File: config.mk
export PLATFORM = asap7
export DESIGN_NAME = mips_mc_control
export DESIGN_NICKNAME = d
export VERILOG_FILES = /design/src/rtl/mips_pkg.sv /design/src/rtl/mips_alu_decoder.sv /design/src/rtl/mips_mc_control.sv
export SDC_FILE = /design/constraint.sdc
export NUM_CORES = 1
export LEC_CHECK = 0
export BUFFER_PORTS_ARGS = -buffer_cell BUFx2_ASAP7_75t_R
export CAP_MARGIN = 20
export CORE_UTILIZATION = 32
export CORNER = TC
export CTS_CLUSTER_SIZE = 14
export DETAILED_ROUTE_END_ITERATION = 12
export GPL_TIMING_DRIVEN = 1
export PLACE_DENSITY_LB_ADDON = 0.05
export SKIP_LAST_GASP = 1
export SLEW_MARGIN = 20
export SYNTH_ARGS = -nofsm -noshare
export SYNTH_HDL_FRONTEND = slang
export SYNTH_HIERARCHICAL = 1
export SYNTH_MINIMUM_KEEP_SIZE = 0
export SYNTH_SLANG_ARGS = --single-unit
File: constraint.sdc
# times in ps, capacitances in fF
create_clock -name clk -period 200 [get_ports clk]
set_input_delay 10 -clock clk [delete_from_list [all_inputs] [get_ports clk]]
set_output_delay 10 -clock clk [all_outputs]
set_load 0.5 [all_outputs]
File: src/rtl/mips_pkg.sv
// Shared definitions for the multicycle MIPS control path: FSM states,
// opcode/funct constants, ALU control codes and alu_op codes.
package mips_pkg;

  typedef enum logic [3:0] {
    S_FETCH   = 4'd0,
    S_DECODE  = 4'd1,
    S_MEMADR  = 4'd2,
    S_MEMRD   = 4'd3,
    S_MEMWB   = 4'd4,
    S_MEMWR   = 4'd5,
    S_EXECUTE = 4'd6,
    S_ALUWB   = 4'd7,
    S_BRANCH  = 4'd8,
    S_ADDIEX  = 4'd9,
    S_ADDIWB  = 4'd10,
    S_JUMP    = 4'd11
  } state_t;

  localparam logic [5:0] OP_RTYPE = 6'b000000;
  localparam logic [5:0] OP_LW    = 6'b100011;
  localparam logic [5:0] OP_SW    = 6'b101011;
  localparam logic [5:0] OP_BEQ   = 6'b000100;
  localparam logic [5:0] OP_ADDI  = 6'b001000;
  localparam logic [5:0] OP_J     = 6'b000010;

  localparam logic [5:0] FN_ADD = 6'b100000;
  localparam logic [5:0] FN_SUB = 6'b100010;
  localparam logic [5:0] FN_AND = 6'b100100;
  localparam logic [5:0] FN_OR  = 6'b100101;
  localparam logic [5:0] FN_SLT = 6'b101010;

  localparam logic [2:0] ALU_ADD = 3'b010;
  localparam logic [2:0] ALU_SUB = 3'b110;
  localparam logic [2:0] ALU_AND = 3'b000;
  localparam logic [2:0] ALU_OR  = 3'b001;
  localparam logic [2:0] ALU_SLT = 3'b111;

  localparam logic [1:0] AOP_ADD   = 2'b00;
  localparam logic [1:0] AOP_SUB   = 2'b01;
  localparam logic [1:0] AOP_FUNCT = 2'b10;

endpackage

File: src/rtl/mips_alu_decoder.sv
// Combinational ALU decoder: maps (alu_op, funct) to the 3-bit ALU control.
module mips_alu_decoder
  import mips_pkg::*;
(
  input  logic [1:0] alu_op,
  input  logic [5:0] funct,
  output logic [2:0] alu_control
);

  // alu_op selects add/sub directly; only R-type execution consults funct
  always_comb begin
    alu_control = ALU_ADD;
    case (alu_op)
      AOP_ADD: alu_control = ALU_ADD;
      AOP_SUB: alu_control = ALU_SUB;
      AOP_FUNCT: begin
        case (funct)
          FN_ADD:  alu_control = ALU_ADD;
          FN_SUB:  alu_control = ALU_SUB;
          FN_AND:  alu_control = ALU_AND;
          FN_OR:   alu_control = ALU_OR;
          FN_SLT:  alu_control = ALU_SLT;
          default: alu_control = ALU_ADD;
        endcase
      end
      default: alu_control = ALU_ADD;
    endcase
  end

endmodule

File: src/rtl/mips_mc_control.sv
// Multicycle MIPS control unit: Moore main FSM plus ALU decoder.
// Optional build macro MC_CTRL_PERF_EN adds cycle/instruction counters.
//
// Memory handshake: the FSM presents an access (FETCH, MEMRD, MEMWR) and
// holds it every cycle; the access completes in the cycle mem_ready=1,
// and only then does the FSM advance or pulse ir_write/pc_write.
module mips_mc_control
  import mips_pkg::*;
#(
  parameter logic [3:0] RESET_STATE = 4'd0
) (
  input  logic       clk,
  input  logic       rst,
  input  logic [5:0] opcode,
  input  logic [5:0] funct,
  input  logic       zero,
  input  logic       mem_ready,
  output logic       iord,
  output logic       mem_write,
  output logic       ir_write,
  output logic       reg_dst,
  output logic       mem_to_reg,
  output logic       reg_write,
  output logic       alu_src_a,
  output logic [1:0] alu_src_b,
  output logic [1:0] pc_src,
  output logic [2:0] alu_control,
  output logic       pc_en,
  output logic       illegal_op,
`ifdef MC_CTRL_PERF_EN
  output logic [31:0] cycle_count,
  output logic [31:0] instr_count,
`endif
  output logic [3:0] state_debug
);

  state_t     state, state_next;
  logic [1:0] alu_op;
  logic       pc_write, branch;
  logic       ir_write_raw, mem_write_raw, reg_write_raw, illegal_raw;

  // State register; reset abandons any instruction in flight
  always_ff @(posedge clk or posedge rst) begin
    if (rst) state <= state_t'(RESET_STATE);
    else     state <= state_next;
  end

  // Next-state and per-state control outputs, defaults first
  always_comb begin
    state_next    = S_FETCH;
    iord          = 1'b0;
    mem_write_raw = 1'b0;
    ir_write_raw  = 1'b0;
    reg_dst       = 1'b0;
    mem_to_reg    = 1'b0;
    reg_write_raw = 1'b0;
    alu_src_a     = 1'b0;
    alu_src_b     = 2'b00;
    pc_src        = 2'b00;
    alu_op        = AOP_ADD;
    pc_write      = 1'b0;
    branch        = 1'b0;
    illegal_raw   = 1'b0;
    case (state)
      S_FETCH: begin
        alu_src_b    = 2'b01;
        ir_write_raw = mem_ready;
        pc_write     = mem_ready;
        state_next   = mem_ready ? S_DECODE : S_FETCH;
      end
      S_DECODE: begin
        alu_src_b = 2'b11;
        case (opcode)
          OP_LW, OP_SW: state_next = S_MEMADR;
          OP_RTYPE:     state_next = S_EXECUTE;
          OP_BEQ:       state_next = S_BRANCH;
          OP_ADDI:      state_next = S_ADDIEX;
          OP_J:         state_next = S_JUMP;
          default: begin
            state_next  = S_FETCH;
            illegal_raw = 1'b1;
          end
        endcase
      end
      S_MEMADR: begin
        alu_src_a = 1'b1;
        alu_src_b = 2'b10;
        if (opcode == OP_LW)      state_next = S_MEMRD;
        else if (opcode == OP_SW) state_next = S_MEMWR;
        else                      state_next = S_FETCH;
      end
      S_MEMRD: begin
        iord       = 1'b1;
        state_next = mem_ready ? S_MEMWB : S_MEMRD;
      end
      S_MEMWB: begin
        mem_to_reg    = 1'b1;
        reg_write_raw = 1'b1;
      end
      S_MEMWR: begin
        iord          = 1'b1;
        mem_write_raw = 1'b1;
        state_next    = mem_ready ? S_FETCH : S_MEMWR;
      end
      S_EXECUTE: begin
        alu_src_a  = 1'b1;
        alu_op     = AOP_FUNCT;
        state_next = S_ALUWB;
      end
      S_ALUWB: begin
        reg_dst       = 1'b1;
        reg_write_raw = 1'b1;
      end
      S_BRANCH: begin
        alu_src_a = 1'b1;
        alu_op    = AOP_SUB;
        branch    = 1'b1;
        pc_src    = 2'b01;
      end
      S_ADDIEX: begin
        alu_src_a  = 1'b1;
        alu_src_b  = 2'b10;
        state_next = S_ADDIWB;
      end
      S_ADDIWB: reg_write_raw = 1'b1;
      S_JUMP: begin
        pc_src   = 2'b10;
        pc_write = 1'b1;
      end
      default: state_next = S_FETCH;
    endcase
  end

  // Write enables are held off for the whole time reset is asserted
  always_comb begin
    ir_write   = ir_write_raw & ~rst;
    mem_write  = mem_write_raw & ~rst;
    reg_write  = reg_write_raw & ~rst;
    illegal_op = illegal_raw & ~rst;
    pc_en      = (pc_write | (branch & zero)) & ~rst;
  end

  assign state_debug = state;

  mips_alu_decoder u_alu_decoder (
    .alu_op      (alu_op),
    .funct       (funct),
    .alu_control (alu_control)
  );

`ifdef MC_CTRL_PERF_EN
  // Free-running cycle counter and count of completed instruction fetches
  always_ff @(posedge clk or posedge rst) begin
    if (rst) begin
      cycle_count <= 32'd0;
      instr_count <= 32'd0;
    end else begin
      cycle_count <= cycle_count + 32'd1;
      if (state == S_FETCH && mem_ready) instr_count <= instr_count + 32'd1;
    end
  end
`endif

endmodule

==> qor_table.md, run 1 <==
| Item | This run | Unit |
|:---|:---|:---|
| Outcome | complete, but fails checks | - |
| Failing checks | setup timing | - |
| Number of input and output port buffers inserted | 35 | - |
| Dominant cell type by count on the critical path | BUFx3_ASAP7_75t_R | - |
| DRT iter0 DRCs | 10 | - |
| Unrepaired setup endpoints after global routing | yes | - |
| Worst path required time | 190 | ps |
| GP Congestion | 0.495 | - |
| TritonCTS clock tree | done | - |
| DP HPWL | 232 | um |
| Slew at the pin with the worst max-slew slack | 65.3 | ps |
| P per Cell Area | 16700 | nW/um2 |
| Final setup violation count | 19 | - |
| Portion of the post-synthesis area used by sequential elements | 14.4 | % |
| Endpoint of the most critical register-to-register path | state_debug[2] | - |
| Antenna diode count | 0 | - |
| CTS root buf | BUFx2_ASAP7_75t_R | - |
| Delay of the slowest cell on the worst path | 64 | ps |
| Yosys warning count | 33 | - |
| Cells on worst reg2reg path | 7 | - |
| Vias in the first global route | 1142 | - |
| Final wirelength | 291 | um |
| Post-layout nets | 182 | - |
| Pin count of the biggest net entering global routing | 12 | - |
| Synth Cell Area | 10.5 | um2 |
| Post-place instance area | 15.4 | um2 |
| Largest fanout of any net on the critical path | 3 | - |
| Launch point of the worst reg-to-reg path | state_debug[1] | - |
| Number of H-tree levels | 1 | - |
| Wire per inst | 1.43 | um |
| Setup crit start kind | flip-flop | - |
| DRC | 0 | - |
| Sequence of cells on the critical path | BUFx3 -> AND2x4 -> AND3x1 -> INVx1 -> AND4x2 -> AO32x2 -> BUFx3 | - |
| Detail-routed via count per cell | 5.45 | - |
| Avg Inst Size Synth | 0.106 | um2 |
| Area of the core | 30.6 | um2 |
| Minimum setup slack among reg-to-reg paths | -43 | ps |
| Termination of the worst setup path | alu_control[2] | - |
| Initial standard-cell utilization of the core | 34.4 | % |
| Leading cell types in the layout, fill and taps excluded | BUFx2_ASAP7_75t_R (31), BUFx3_ASAP7_75t_R (28), AND3x1_ASAP7_75t_R (14) | - |
| Share of post-route cells with drive strength above 1 | 59.8 | % |
| First-pass GRT wire length | 490 | um |
| Number of maximum-capacitance constraint violations | 0 | - |
| Worst vdd ir | 10.3 | mV |
| Synth-to-layout area growth | 64.1 | % |
| Boundary pin count | 36 | - |
| Gate Count Post-Synth | 99 | - |
| Critical path buffers and inverters | 3 | - |
| Clock network latency to the later pin of the worst-skew pair | 35 | ps |
| Detailed-routing iteration count for the pre-antenna-repair pass | 4 | - |
| Period Utilization, post-route | 132 | % |
| Final Critical Period | 265 | ps |
| Highest attainable clock frequency | 3.78 | GHz |
| Max reg flops | 4 | - |
| Clock transition at path regs | 12 | ps |
| Commonest non-fill, non-tap cell in the layout | BUFx2_ASAP7_75t_R | - |
| Total vias in the final route | 1112 | - |
| Total stage count of the critical path | 7 | - |
| Crit path max-delay family | simple AND/OR/NAND/NOR gates | - |
| PnR Total Power | 0.289 | mW |
| Die area | 59.8 | um2 |
| TritonCTS sink count | 4 | - |
| Chip width | 7.74 | um |
| CP max-delay cell | DFFASRHQNx1_ASAP7_75t_R | - |
| Total grt overflow | 0 | - |
| Clock buffer count from CTS | 3 | - |
| Crit end category | output port | - |
| Antenna violation net count after detailed routing | 0 | - |
| Global-route usage over all layers | 6.32 | % |
| Row count | 20 | - |
| Flip-flop and latch count after synthesis | 4 | - |
| Final-layout fill cell count | 196 | - |
| Final Max Slew Viols | 0 | - |
| Smallest setup slack after layout | -64.7 | ps |
| Arrival time of data at the critical path endpoint | 255 | ps |
| Post-route clock skew | 2.27 | ps |
| Die Span Y | 7.74 | um |
| Kind of critical path | reg -> out | - |
| Maximum count of clock buffers along a single path | 2 | - |
| Final instance area | 17.3 | um2 |
| Leakage dissipation | 19.6 | nW |
| CP Launch Point | state_debug[1] | - |
| Count of endpoints failing hold in the final timing report | 0 | - |
| Hold crit path type | in -> async | - |
| Count of distinct cell types in the synthesized netlist | 37 | - |
| Worst rel slew slack | 79.6 | % |
-- power by group --
| part | internal [mW] | leakage, nW | switching [mW] |
|---|---|---|---|
| Combinational | 0.140 | 18.8 | 0.0951 |
| Sequential | 0.0259 | 0.608 | 0.00299 |
| Clock | 0.0151 | 0.205 | 0.0100 |
| Total | 0.181 | 19.6 | 0.108 |
-- how the worst min path moves through the flow --
| stage | from | endpoint | slack (ps) |
|---|---|---|---|
| global placement | rst | state_debug[1] | 29 |
| finish | rst | state_debug[1] | 7 |
| global route | rst | state_debug[1] | 9 |
| floorplan | rst | state_debug[0] | 3 |
| detailed placement | rst | state_debug[1] | 29 |
| CTS | rst | state_debug[1] | 9 |
-- stage by stage --
stage                     util, %  hold slack [ps]  setup TNS (ps)  instances  setup slack, ps
after CTS                    56.3             8.89            -787        205            -63.2
after global routing         56.4             9.24            -840        204            -69.2
after floorplan                 -             2.54           -31.0        102            -17.0
final                        56.4             6.79            -723        204            -64.7
after detailed placement     50.2             28.5            -261        189            -38.0
after global placement       50.2             28.7            -240        189            -36.3
-- layout make-up --
cell class / count / area [um2] / area share (%)
well taps: 40 / 1.17 / 6.75
flip-flops and latches: 4 / 1.52 / 8.78
clock buffers: 3 / 0.219 / 1.27
repair buffers: 66 / 6.04 / 34.9
tie cells: 4 / 0.175 / 1.01
inverters: 17 / 0.904 / 5.23
multi-input cells: 70 / 7.26 / 42.0
-- cell families after synthesis --
| group | count (synthesis) | synth area share, % |
|---|---|---|
| xor+xnor | 2 | 3.19 |
| compound gates | 20 | 20.6 |
| other cells | 1 | 0.416 |
| flops | 4 | 14.4 |
| buf+inv | 24 | 17.2 |
| simple gates | 48 | 44.2 |
-- metal layers --
layer / global-route usage, % / vias to the layer above / routed length, um
M7: 0 / - / 0
M6: 0 / 0 / 0
M5: 2.43 / 0 / 13
M4: 2.45 / 13 / 29
M3: 13.0 / 63 / 142
M2: 12.9 / 565 / 105
M1: - / 471 / -
-- Yosys cell counts (all sizes together) --
| cell type | number | share of area [%] |
|---|---|---|
| AND2 | 8 | 7.2 |
| AND3 | 15 | 13 |
| AND4 | 8 | 7.9 |
| AO21 | 8 | 6.9 |
| AO22 | 1 | 1.2 |
| AO32 | 2 | 2.4 |
| AO33 | 1 | 1.4 |
| AOI211 | 1 | 1.7 |
| BUF | 7 | 8.6 |
| DFFASRHQN | 4 | 14 |
| INV | 17 | 8.6 |
| NAND2 | 3 | 3.0 |
| NOR2 | 7 | 6.4 |
| NOR3 | 1 | 1.5 |
| OA21 | 5 | 4.8 |
| OA211 | 2 | 2.2 |
| OR3 | 3 | 2.5 |
| OR4 | 2 | 1.9 |
| OR5 | 1 | 1.1 |
| TIEHI | 1 | 0.42 |
| XOR2 | 2 | 3.2 |
-- worst register-to-register path: cells and delay by family, from the launching register on --
kind / cells / stage delay, ps
AOI/OAI and AO/OA: 2 / 50
DFF: 1 / 64
buffers and inverters: 4 / 79
and+or+nand+nor: 1 / 35
-- repair_timing --
item,CTS,global route
hold buffers,1,0
endpoints found under the setup margin,20,21
hold endpoints to repair,4,0
pin swaps,12,2
gates resized for setup,18,2
setup buffers,13,1
Power figures use the tool's default switching activity.
==> inputs of run 2 (changes only) <==
--- a/config.mk
+++ b/config.mk
@@ -5,6 +5,7 @@
 export SDC_FILE = /design/constraint.sdc
 export NUM_CORES = 1
 export LEC_CHECK = 0
+export ABC_AREA = 1
 export BUFFER_PORTS_ARGS = -buffer_cell BUFx2_ASAP7_75t_R
 export CAP_MARGIN = 20
 export CORE_UTILIZATION = 32
==> run 2 against run 1 <==
Against the previous run:
- the run still ends with setup timing unresolved
- critical endpoint unchanged
- maximum frequency grew 3.2%
- hold slack gained 4.0 ps
- sequential power shrank 32%
- power shrank 53%
- synthesized cell count grew 14%
==> qor_table.md, run 2 <==
| Item | This run | Unit | vs previous |
|:---|:---|:---|:---|
| Outcome | complete, but fails checks | - |  |
| Failing checks | setup timing | - |  |
| Final-layout fill cell count | 216 | - | +10% |
| Count of distinct cell types in the synthesized netlist | 26 | - | -30% |
| Minimum setup slack among reg-to-reg paths | -46 | ps | -2 ps |
| Launch point of the worst reg-to-reg path | state_debug[0] | - |  |
| Number of H-tree levels | 1 | - | unchanged |
| Avg Inst Size Synth | 0.109 | um2 | +2.3% |
| GP Congestion | 0.461 | - | -7.0% |
| Smallest setup slack after layout | -56.4 | ps | +8.21 ps |
| Maximum count of clock buffers along a single path | 2 | - | unchanged |
| Critical path buffers and inverters | 5 | - | +2 |
| DP HPWL | 245 | um | +5.7% |
| Slew at the pin with the worst max-slew slack | 65.4 | ps | +0.0354 ps |
| CTS root buf | BUFx2_ASAP7_75t_R | - |  |
| Most common library cells after synthesis | NOR2x1_ASAP7_75t_R (23), NAND2x1_ASAP7_75t_R (18), INVx1_ASAP7_75t_R (8), NOR2x2_ASAP7_75t_R (7) | - |  |
| Worst rel slew slack | 79.6 | % | about the same |
| Final Critical Period | 256 | ps | -8.21 ps |
| Portion of total power attributed to the clock network | 17.8 | % | +9.1 points |
| Die Span Y | 8.20 | um | +6.0% |
| First-pass GRT wire length | 474 | um | -3.3% |
| Share of total power in combinational logic | 67.8 | % | -14 points |
| Period Utilization, post-route | 128 | % | -4.1 points |
| TritonCTS clock tree | done | - |  |
| Yosys warning count | 33 | - | unchanged |
| Row count | 22 | - | +10% |
| Gate Count Post-Synth | 113 | - | +14% |
| Count of endpoints failing hold in the final timing report | 0 | - | unchanged |
| Highest attainable clock frequency | 3.90 | GHz | +3.2% |
| Internal power contribution | 0.0801 | mW | -56% |
| Final setup violation count | 19 | - | unchanged |
| Flip-flop and latch count after synthesis | 4 | - | unchanged |
| Seq pwr share | 14.4 | % | +4.4 points |
| Total grt overflow | 0 | - | unchanged |
| Antenna violation net count after detailed routing | 0 | - | unchanged |
| Clock transition at path regs | 10 | ps | -2 ps |
| DRT iter0 DRCs | 1 | - | -9 |
| CP max-delay cell | DFFASRHQNx1_ASAP7_75t_R | - |  |
| Setup slack after placement | -23.1 | ps | +14.9 ps |
| Chip width | 8.20 | um | +6.0% |
| Initial standard-cell utilization of the core | 33.6 | % | -0.77 points |
| Worst path required time | 190 | ps | about the same |
| Biggest area contributors in the synthesized netlist | NOR2x1_ASAP7_75t_R (16%), NAND2x1_ASAP7_75t_R (13%), DFFASRHQNx1_ASAP7_75t_R (12%), NOR2x2_ASAP7_75t_R (8.3%), NAND3x1_ASAP7_75t_R (6.5%) | - |  |
| TritonCTS sink count | 4 | - | unchanged |
| Area used by sequential logic in the layout | 1.52 | um2 | unchanged |
| Leakage dissipation | 23.6 | nW | +20% |
| Number of input and output port buffers inserted | 35 | - | unchanged |
| Number of maximum-capacitance constraint violations | 0 | - | unchanged |
| Post-layout nets | 210 | - | +15% |
| Delay of the slowest cell on the worst path | 59 | ps | -5 ps |
| Area fraction of the dominant cell type after synthesis | 16.4 | % | +2.0 points |
| Total negative slack for setup checks | -623 | ps | +100 ps |
| Share of post-route cells with drive strength above 1 | 63.5 | % | +3.8 points |
| Boundary pin count | 36 | - | unchanged |
| Largest fanout of any net on the critical path | 3 | - | unchanged |
| Crit end category | output port | - |  |
| Synth Cell Area | 12.3 | um2 | +17% |
| Most frequently used flop master after synthesis | DFFASRHQNx1_ASAP7_75t_R | - |  |
| Pin count of the biggest net entering global routing | 8 | - | -4 |
| Total vias in the final route | 1179 | - | +6.0% |
| Detailed-routing iteration count for the pre-antenna-repair pass | 2 | - | -2 |
| Termination of the worst setup path | alu_control[2] | - |  |
| CP Launch Point | state_debug[3] | - |  |
| Unrepaired setup endpoints after global routing | yes | - |  |
| Endpoint of the most critical register-to-register path | state_debug[1] | - |  |
| Cell accounting for the most synthesized area | NOR2x1_ASAP7_75t_R | - |  |
| Dominant cell type by count on the critical path | NAND2x2_ASAP7_75t_R | - |  |
| Portion of the post-synthesis area used by sequential elements | 12.3 | % | -2.1 points |
| NetSw | 0.0563 | mW | -48% |
| P per Cell Area | 6480 | nW/um2 | -61% |
| Proportion of total power due to net switching | 41.3 | % | +3.9 points |
| Leading cell types in the layout, fill and taps excluded | BUFx3_ASAP7_75t_R (41), BUFx2_ASAP7_75t_R (26), NOR2x1_ASAP7_75t_R (20) | - |  |
| Footprint of the multi-input gates | 9.90 | um2 | +36% |
| Clock buffer count from CTS | 3 | - | unchanged |
| Library cell with the highest instance count after synthesis | NOR2x1_ASAP7_75t_R | - |  |
| Setup crit start kind | flip-flop | - |  |
| Total stage count of the critical path | 10 | - | +3 |
| Wire per inst | 1.19 | um | -17% |
| Cells on worst reg2reg path | 10 | - | +3 |
| Area of the core | 36.6 | um2 | +19% |
| Kind of critical path | reg -> out | - |  |
| Clock network latency to the later pin of the worst-skew pair | 35 | ps | about the same |
| DRC | 0 | - | unchanged |
| Final Max Slew Viols | 0 | - | unchanged |
| Hold crit path type | in -> reg | - |  |
| Post-synthesis async set-or-reset flop share | 100 | % | unchanged |
| Commonest non-fill, non-tap cell in the layout | BUFx3_ASAP7_75t_R | - |  |
| Max reg flops | 4 | - | unchanged |
| Global-route usage over all layers | 5.30 | % | -1.0 points |
| Vias in the first global route | 1187 | - | +3.9% |
| Sequence of cells on the critical path | BUFx6f -> INVx6 -> NAND2x2 -> INVx2 -> AND2x4 -> INVx4 -> NAND2x2 -> NOR2x1 -> AO21x2 -> BUFx3 | - |  |
| Antenna diode count | 0 | - | unchanged |
| Post-route clock skew | 1.71 | ps | -0.562 ps |
| Crit path max-delay family | buffers and inverters | - |  |
| Detail-routed via count per cell | 5.00 | - | -8.4% |
| Die area | 67.2 | um2 | +12% |
| Worst vdd ir | 1.27 | mV | -88% |
| Synth-to-layout area growth | 71.3 | % |  |
| Arrival time of data at the critical path endpoint | 246 | ps | -8 ps |
| Final wirelength | 281 | um | -3.4% |
-- run 2: cell count changes after synthesis, moves of 4 or more --
cell                 delta
NOR2x1_ASAP7_75t_R     +17
NAND2x1_ASAP7_75t_R    +16
AND3x1_ASAP7_75t_R     -13
AND4x1_ASAP7_75t_R      -7
NOR2x2_ASAP7_75t_R      +6
NAND3x1_ASAP7_75t_R     +5
OAI21x1_ASAP7_75t_R     +5
AO21x1_ASAP7_75t_R      -4
INVx1_ASAP7_75t_R       -4
NAND2x2_ASAP7_75t_R     +4
-- run 2: cell type report --
type / instances / area share, %
inverters: 19 / 5.89
tie cells: 4 / 0.831
clock buffers: 3 / 1.04
well taps: 44 / 6.09
multi-input cells: 88 / 47.0
flip-flops and latches: 4 / 7.20
repair buffers: 74 / 31.9
-- run 2: tightest hold or removal path: stages --
cell,delay (ps)
BUFx2_ASAP7_75t_R,16
OAI21x1_ASAP7_75t_R,9
NOR2x1_ASAP7_75t_R,12
NAND3x1_ASAP7_75t_R,10
-- run 2: layer usage --
metal  global-route usage (%)  up-vias  wire (um)
M5                       2.77        0         22
M3                       11.1       46        139
M6                          0        0          0
M2                       10.7      607        105
M7                          0        -          0
M4                       1.23       26         13
M1                          -      500          -
-- run 2: power by group through the flow --
stage                     sequential, mW  clock (mW)  combinational (mW)
after global placement            0.0199           0              0.0768
after floorplan                   0.0219           0              0.0403
after CTS                         0.0196      0.0245              0.0911
after global routing              0.0198      0.0252              0.0967
after detailed placement          0.0201           0              0.0770
final                             0.0196      0.0243              0.0925
-- run 2: worst min-delay path by stage --
stage	cells past startpoint	from	slack, ps	end
2_1_floorplan	1	rst	3	state_debug[0]
3_3_place_gp	2	rst	31	state_debug[0]
3_5_place_dp	2	rst	30	state_debug[0]
4_1_cts	4	mem_ready	9	state_debug[0]
5_1_grt	4	mem_ready	13	state_debug[0]
6_report	4	mem_ready	11	state_debug[0]
-- run 2: logic make-up (layout without fill, tap and decap cells) --
family          count (synthesis)  after routing  synth area share, %
simple gates                   74             74                 64.9
buf+inv                        20             96                 10.1
compound gates                 14             14                 12.3
flops                           4              4                 12.3
other cells                     1              4                0.356
-- run 2: stage by stage --
| step | cell area [um2] | utilization, % | power (mW) | instances | hold slack [ps] |
|---|---|---|---|---|---|
| 6_report | 21.1 | 57.6 | 0.136 | 236 | 10.8 |
| 5_1_grt | 21.1 | 57.6 | 0.142 | 236 | 12.6 |
| 4_1_cts | 20.6 | 56.3 | 0.135 | 233 | 9.01 |
| 3_5_place_dp | 18.3 | 50.0 | 0.0970 | 214 | 30.5 |
| 3_3_place_gp | 18.3 | 50.0 | 0.0967 | 214 | 30.5 |
| 2_1_floorplan | 12.5 | - | 0.0622 | 116 | 2.72 |
-- run 2: timing repair --
item,4_1_cts,5_1_grt
setup buffers,15,6
endpoints found under the hold margin,4,0
cloned,0,0
pin swaps,13,18
resized for setup,19,9
hold buffers,1,0
setup endpoints to repair,19,19
==> inputs of run 3 (changes only) <==
--- a/config.mk
+++ b/config.mk
@@ -8,6 +8,7 @@
 export ABC_AREA = 1
 export BUFFER_PORTS_ARGS = -buffer_cell BUFx2_ASAP7_75t_R
 export CAP_MARGIN = 20
+export CORE_MARGIN = 0.75
 export CORE_UTILIZATION = 32
 export CORNER = TC
 export CTS_CLUSTER_SIZE = 14
==> run 3 against run 2 <==
Against the previous run:
- the run still ends with setup timing unresolved
- maximum frequency grew 0.38%
- clock-buffer cell count is the same
- core utilization shrank 0.20 points
- non-clock buffer count shrank 2
- cell area shrank 0.35%
- worst setup slack gained 0.97 ps
- critical path type unchanged
- highest routed layer unchanged
==> qor_table.md, run 3 (same netlist as run 2, synthesis figures left out) <==
| Item | This run | Unit | vs previous |
|:---|:---|:---|:---|
| Endpoint of the most critical register-to-register path | state_debug[1] | - |  |
| Wire per inst | 1.15 | um | -3.8% |
| First-pass GRT wire length | 456 | um | -3.8% |
| Die area | 59.2 | um2 | -12% |
| Outcome | complete, but fails checks | - |  |
| Final Max Slew Viols | 0 | - | unchanged |
| Kind of critical path | reg -> out | - |  |
| Minimum setup slack among reg-to-reg paths | -40 | ps | +6 ps |
| Antenna violation net count after detailed routing | 0 | - | unchanged |
| Highest attainable clock frequency | 3.91 | GHz | +0.38% |
| Clock transition at path regs | 10 | ps | about the same |
| Setup crit start kind | flip-flop | - |  |
| Leakage dissipation | 23.4 | nW | -1.2% |
| Commonest non-fill, non-tap cell in the layout | BUFx3_ASAP7_75t_R | - |  |
| Vias in the first global route | 1170 | - | -1.4% |
| Worst rel slew slack | 80.0 | % | +0.40 points |
| M4 routed WL | 13 | um | unchanged |
| Number of H-tree levels | 1 | - | unchanged |
| GP Congestion | 0.490 | - | +6.3% |
| Unrepaired setup endpoints after global routing | yes | - |  |
| Termination of the worst setup path | alu_control[2] | - |  |
| Crit end category | output port | - |  |
| Count of endpoints failing hold in the final timing report | 0 | - | unchanged |
| Chip width | 7.70 | um | -6.1% |
| Smallest setup slack after layout | -55.5 | ps | +0.966 ps |
| Total vias in the final route | 1143 | - | -3.1% |
| Row count | 22 | - | unchanged |
| Final setup violation count | 19 | - | unchanged |
| M2 routed wirelength after detailed routing | 99 | um | -5.7% |
| Final wirelength | 268 | um | -4.6% |
| Footprint of the multi-input gates | 9.97 | um2 | +0.74% |
| DP HPWL | 228 | um | -7.0% |
| M3 wire length | 143 | um | +2.9% |
| Worst path required time | 190 | ps | about the same |
| Leading cell types in the layout, fill and taps excluded | BUFx3_ASAP7_75t_R (36), BUFx2_ASAP7_75t_R (28), NOR2x1_ASAP7_75t_R (20) | - |  |
| Hold crit path type | in -> async | - |  |
| Post-route clock skew | 1.59 | ps | -0.115 ps |
| Slew at the pin with the worst max-slew slack | 64.1 | ps | -1.29 ps |
| Period Utilization, post-route | 128 | % | -0.48 points |
| Die Span Y | 7.70 | um | -6.1% |
| Pin count of the biggest net entering global routing | 8 | - | unchanged |
| Max reg flops | 4 | - | unchanged |
| Largest fanout of any net on the critical path | 3 | - | unchanged |
| CTS root buf | BUFx2_ASAP7_75t_R | - |  |
| Final-layout fill cell count | 235 | - | +8.8% |
| P per Cell Area | 6360 | nW/um2 | -1.9% |
| PnR Total Power | 0.133 | mW | -2.2% |
| Synth-to-layout area growth | 70.7 | % |  |
| Clock network latency to the later pin of the worst-skew pair | 34 | ps | about the same |
| Clock buffer count from CTS | 3 | - | unchanged |
| Initial standard-cell utilization of the core | 33.6 | % | unchanged |
| Total grt overflow | 0 | - | unchanged |
| Global-route usage over all layers | 5.89 | % | +0.59 points |
| Detailed-routing iteration count for the pre-antenna-repair pass | 2 | - | unchanged |
| TritonCTS sink count | 4 | - | unchanged |
| Area of the core | 36.6 | um2 | unchanged |
| Number of maximum-capacitance constraint violations | 0 | - | unchanged |
| Cells on worst reg2reg path | 10 | - | unchanged |
| DRT iter0 DRCs | 12 | - | +11 |
| Launch point of the worst reg-to-reg path | state_debug[0] | - |  |
| Antenna diode count | 0 | - | unchanged |
| Number of input and output port buffers inserted | 35 | - | unchanged |
| Final Critical Period | 255 | ps | -0.966 ps |
| Detail-routed via count per cell | 4.88 | - | -2.2% |
| Boundary pin count | 36 | - | unchanged |
| Arrival time of data at the critical path endpoint | 245 | ps | about the same |
| CP Launch Point | state_debug[3] | - |  |
| TritonCTS clock tree | done | - |  |
| DRC | 0 | - | unchanged |
| Share of post-route cells with drive strength above 1 | 63.2 | % | -0.38 points |
| Failing checks | setup timing | - |  |
| Post-layout nets | 208 | - | -0.95% |
| Post-route insts no fill | 234 | - | -0.85% |
| Area used by sequential logic in the layout | 1.52 | um2 | unchanged |
| Maximum count of clock buffers along a single path | 2 | - | unchanged |
| Total placed cells including tap cells | 214 | - | unchanged |
| Worst vdd ir | 1.37 | mV | +7.9% |
[run 3: cell count changes in the layout (fill, tap and decap cells not counted), sizes merged]
cell,previous run,this run
BUF,77,75
[run 3: how the worst min path moves through the flow]
stage / startpoint / endpoint / slack, ps / cells after the start
global placement: rst / state_debug[0] / 30 / 2
detailed placement: rst / state_debug[0] / 31 / 2
floorplan: rst / state_debug[0] / 3 / 1
finish: rst / state_debug[0] / 11 / 3
global route: mem_ready / state_debug[0] / 14 / 4
CTS: mem_ready / state_debug[0] / 10 / 4
[run 3: per-stage QoR]
| step | setup WS [ps] | utilization [%] | setup TNS, ps | hold WS, ps | instance area [um2] |
|---|---|---|---|---|---|
| 2_1_floorplan | -28.3 | - | -181 | 2.72 | 12.5 |
| 3_3_place_gp | -19.3 | 50.0 | -170 | 30.5 | 18.3 |
| 3_5_place_dp | -21.6 | 50.0 | -185 | 31.2 | 18.3 |
| 4_1_cts | -54.8 | 54.9 | -573 | 9.92 | 20.1 |
| 5_1_grt | -64.7 | 57.4 | -776 | 13.9 | 21.0 |
| 6_report | -55.5 | 57.4 | -623 | 11.4 | 21.0 |
[run 3: layout make-up]
cell class / count / area share, %
clock buffers: 3 / 1.04
inverters: 19 / 5.91
multi-input cells: 88 / 47.5
flip-flops and latches: 4 / 7.23
well taps: 44 / 6.12
tie cells: 4 / 0.834
repair buffers: 72 / 31.3
[run 3: per-layer routing]
| metal | vias up | global-route usage, % | share of wire (%) |
|---|---|---|---|
| M1 | 495 | - | - |
| M7 | - | 0 | 0 |
| M5 | 0 | 1.82 | 4.1 |
| M6 | 0 | 0 | 0 |
| M4 | 26 | 1.44 | 4.9 |
| M3 | 46 | 12.5 | 53 |
| M2 | 576 | 12.5 | 37 |
[run 3: report_power, final]
group | internal [mW] | total (mW) | switching [mW] | leakage, nW
Clock | 0.0151 | 0.0243 | 0.00923 | 0.205
Sequential | 0.0178 | 0.0196 | 0.00180 | 0.611
Combinational | 0.0452 | 0.0895 | 0.0443 | 22.6
[run 3: worst max-delay path: stages, from the launching register on]
cell and delay, ps:
DFFASRHQNx1_ASAP7_75t_R 58, BUFx6f_ASAP7_75t_R 25, INVx6_ASAP7_75t_R 10, NAND2x2_ASAP7_75t_R 11, INVx2_ASAP7_75t_R 10, AND2x4_ASAP7_75t_R 22
INVx4_ASAP7_75t_R 8, NAND2x2_ASAP7_75t_R 14, NOR2x1_ASAP7_75t_R 10, AO21x2_ASAP7_75t_R 24, BUFx3_ASAP7_75t_R 17
[run 3: repair_timing]
action                                  4_1_cts  5_1_grt
gates resized for setup                      16       12
hold endpoints to repair                      4        0
gates cloned                                  0        0
setup buffers                                11        6
endpoints found under the setup margin       19       19
hold buffers                                  1        0
pin swaps                                    15       13
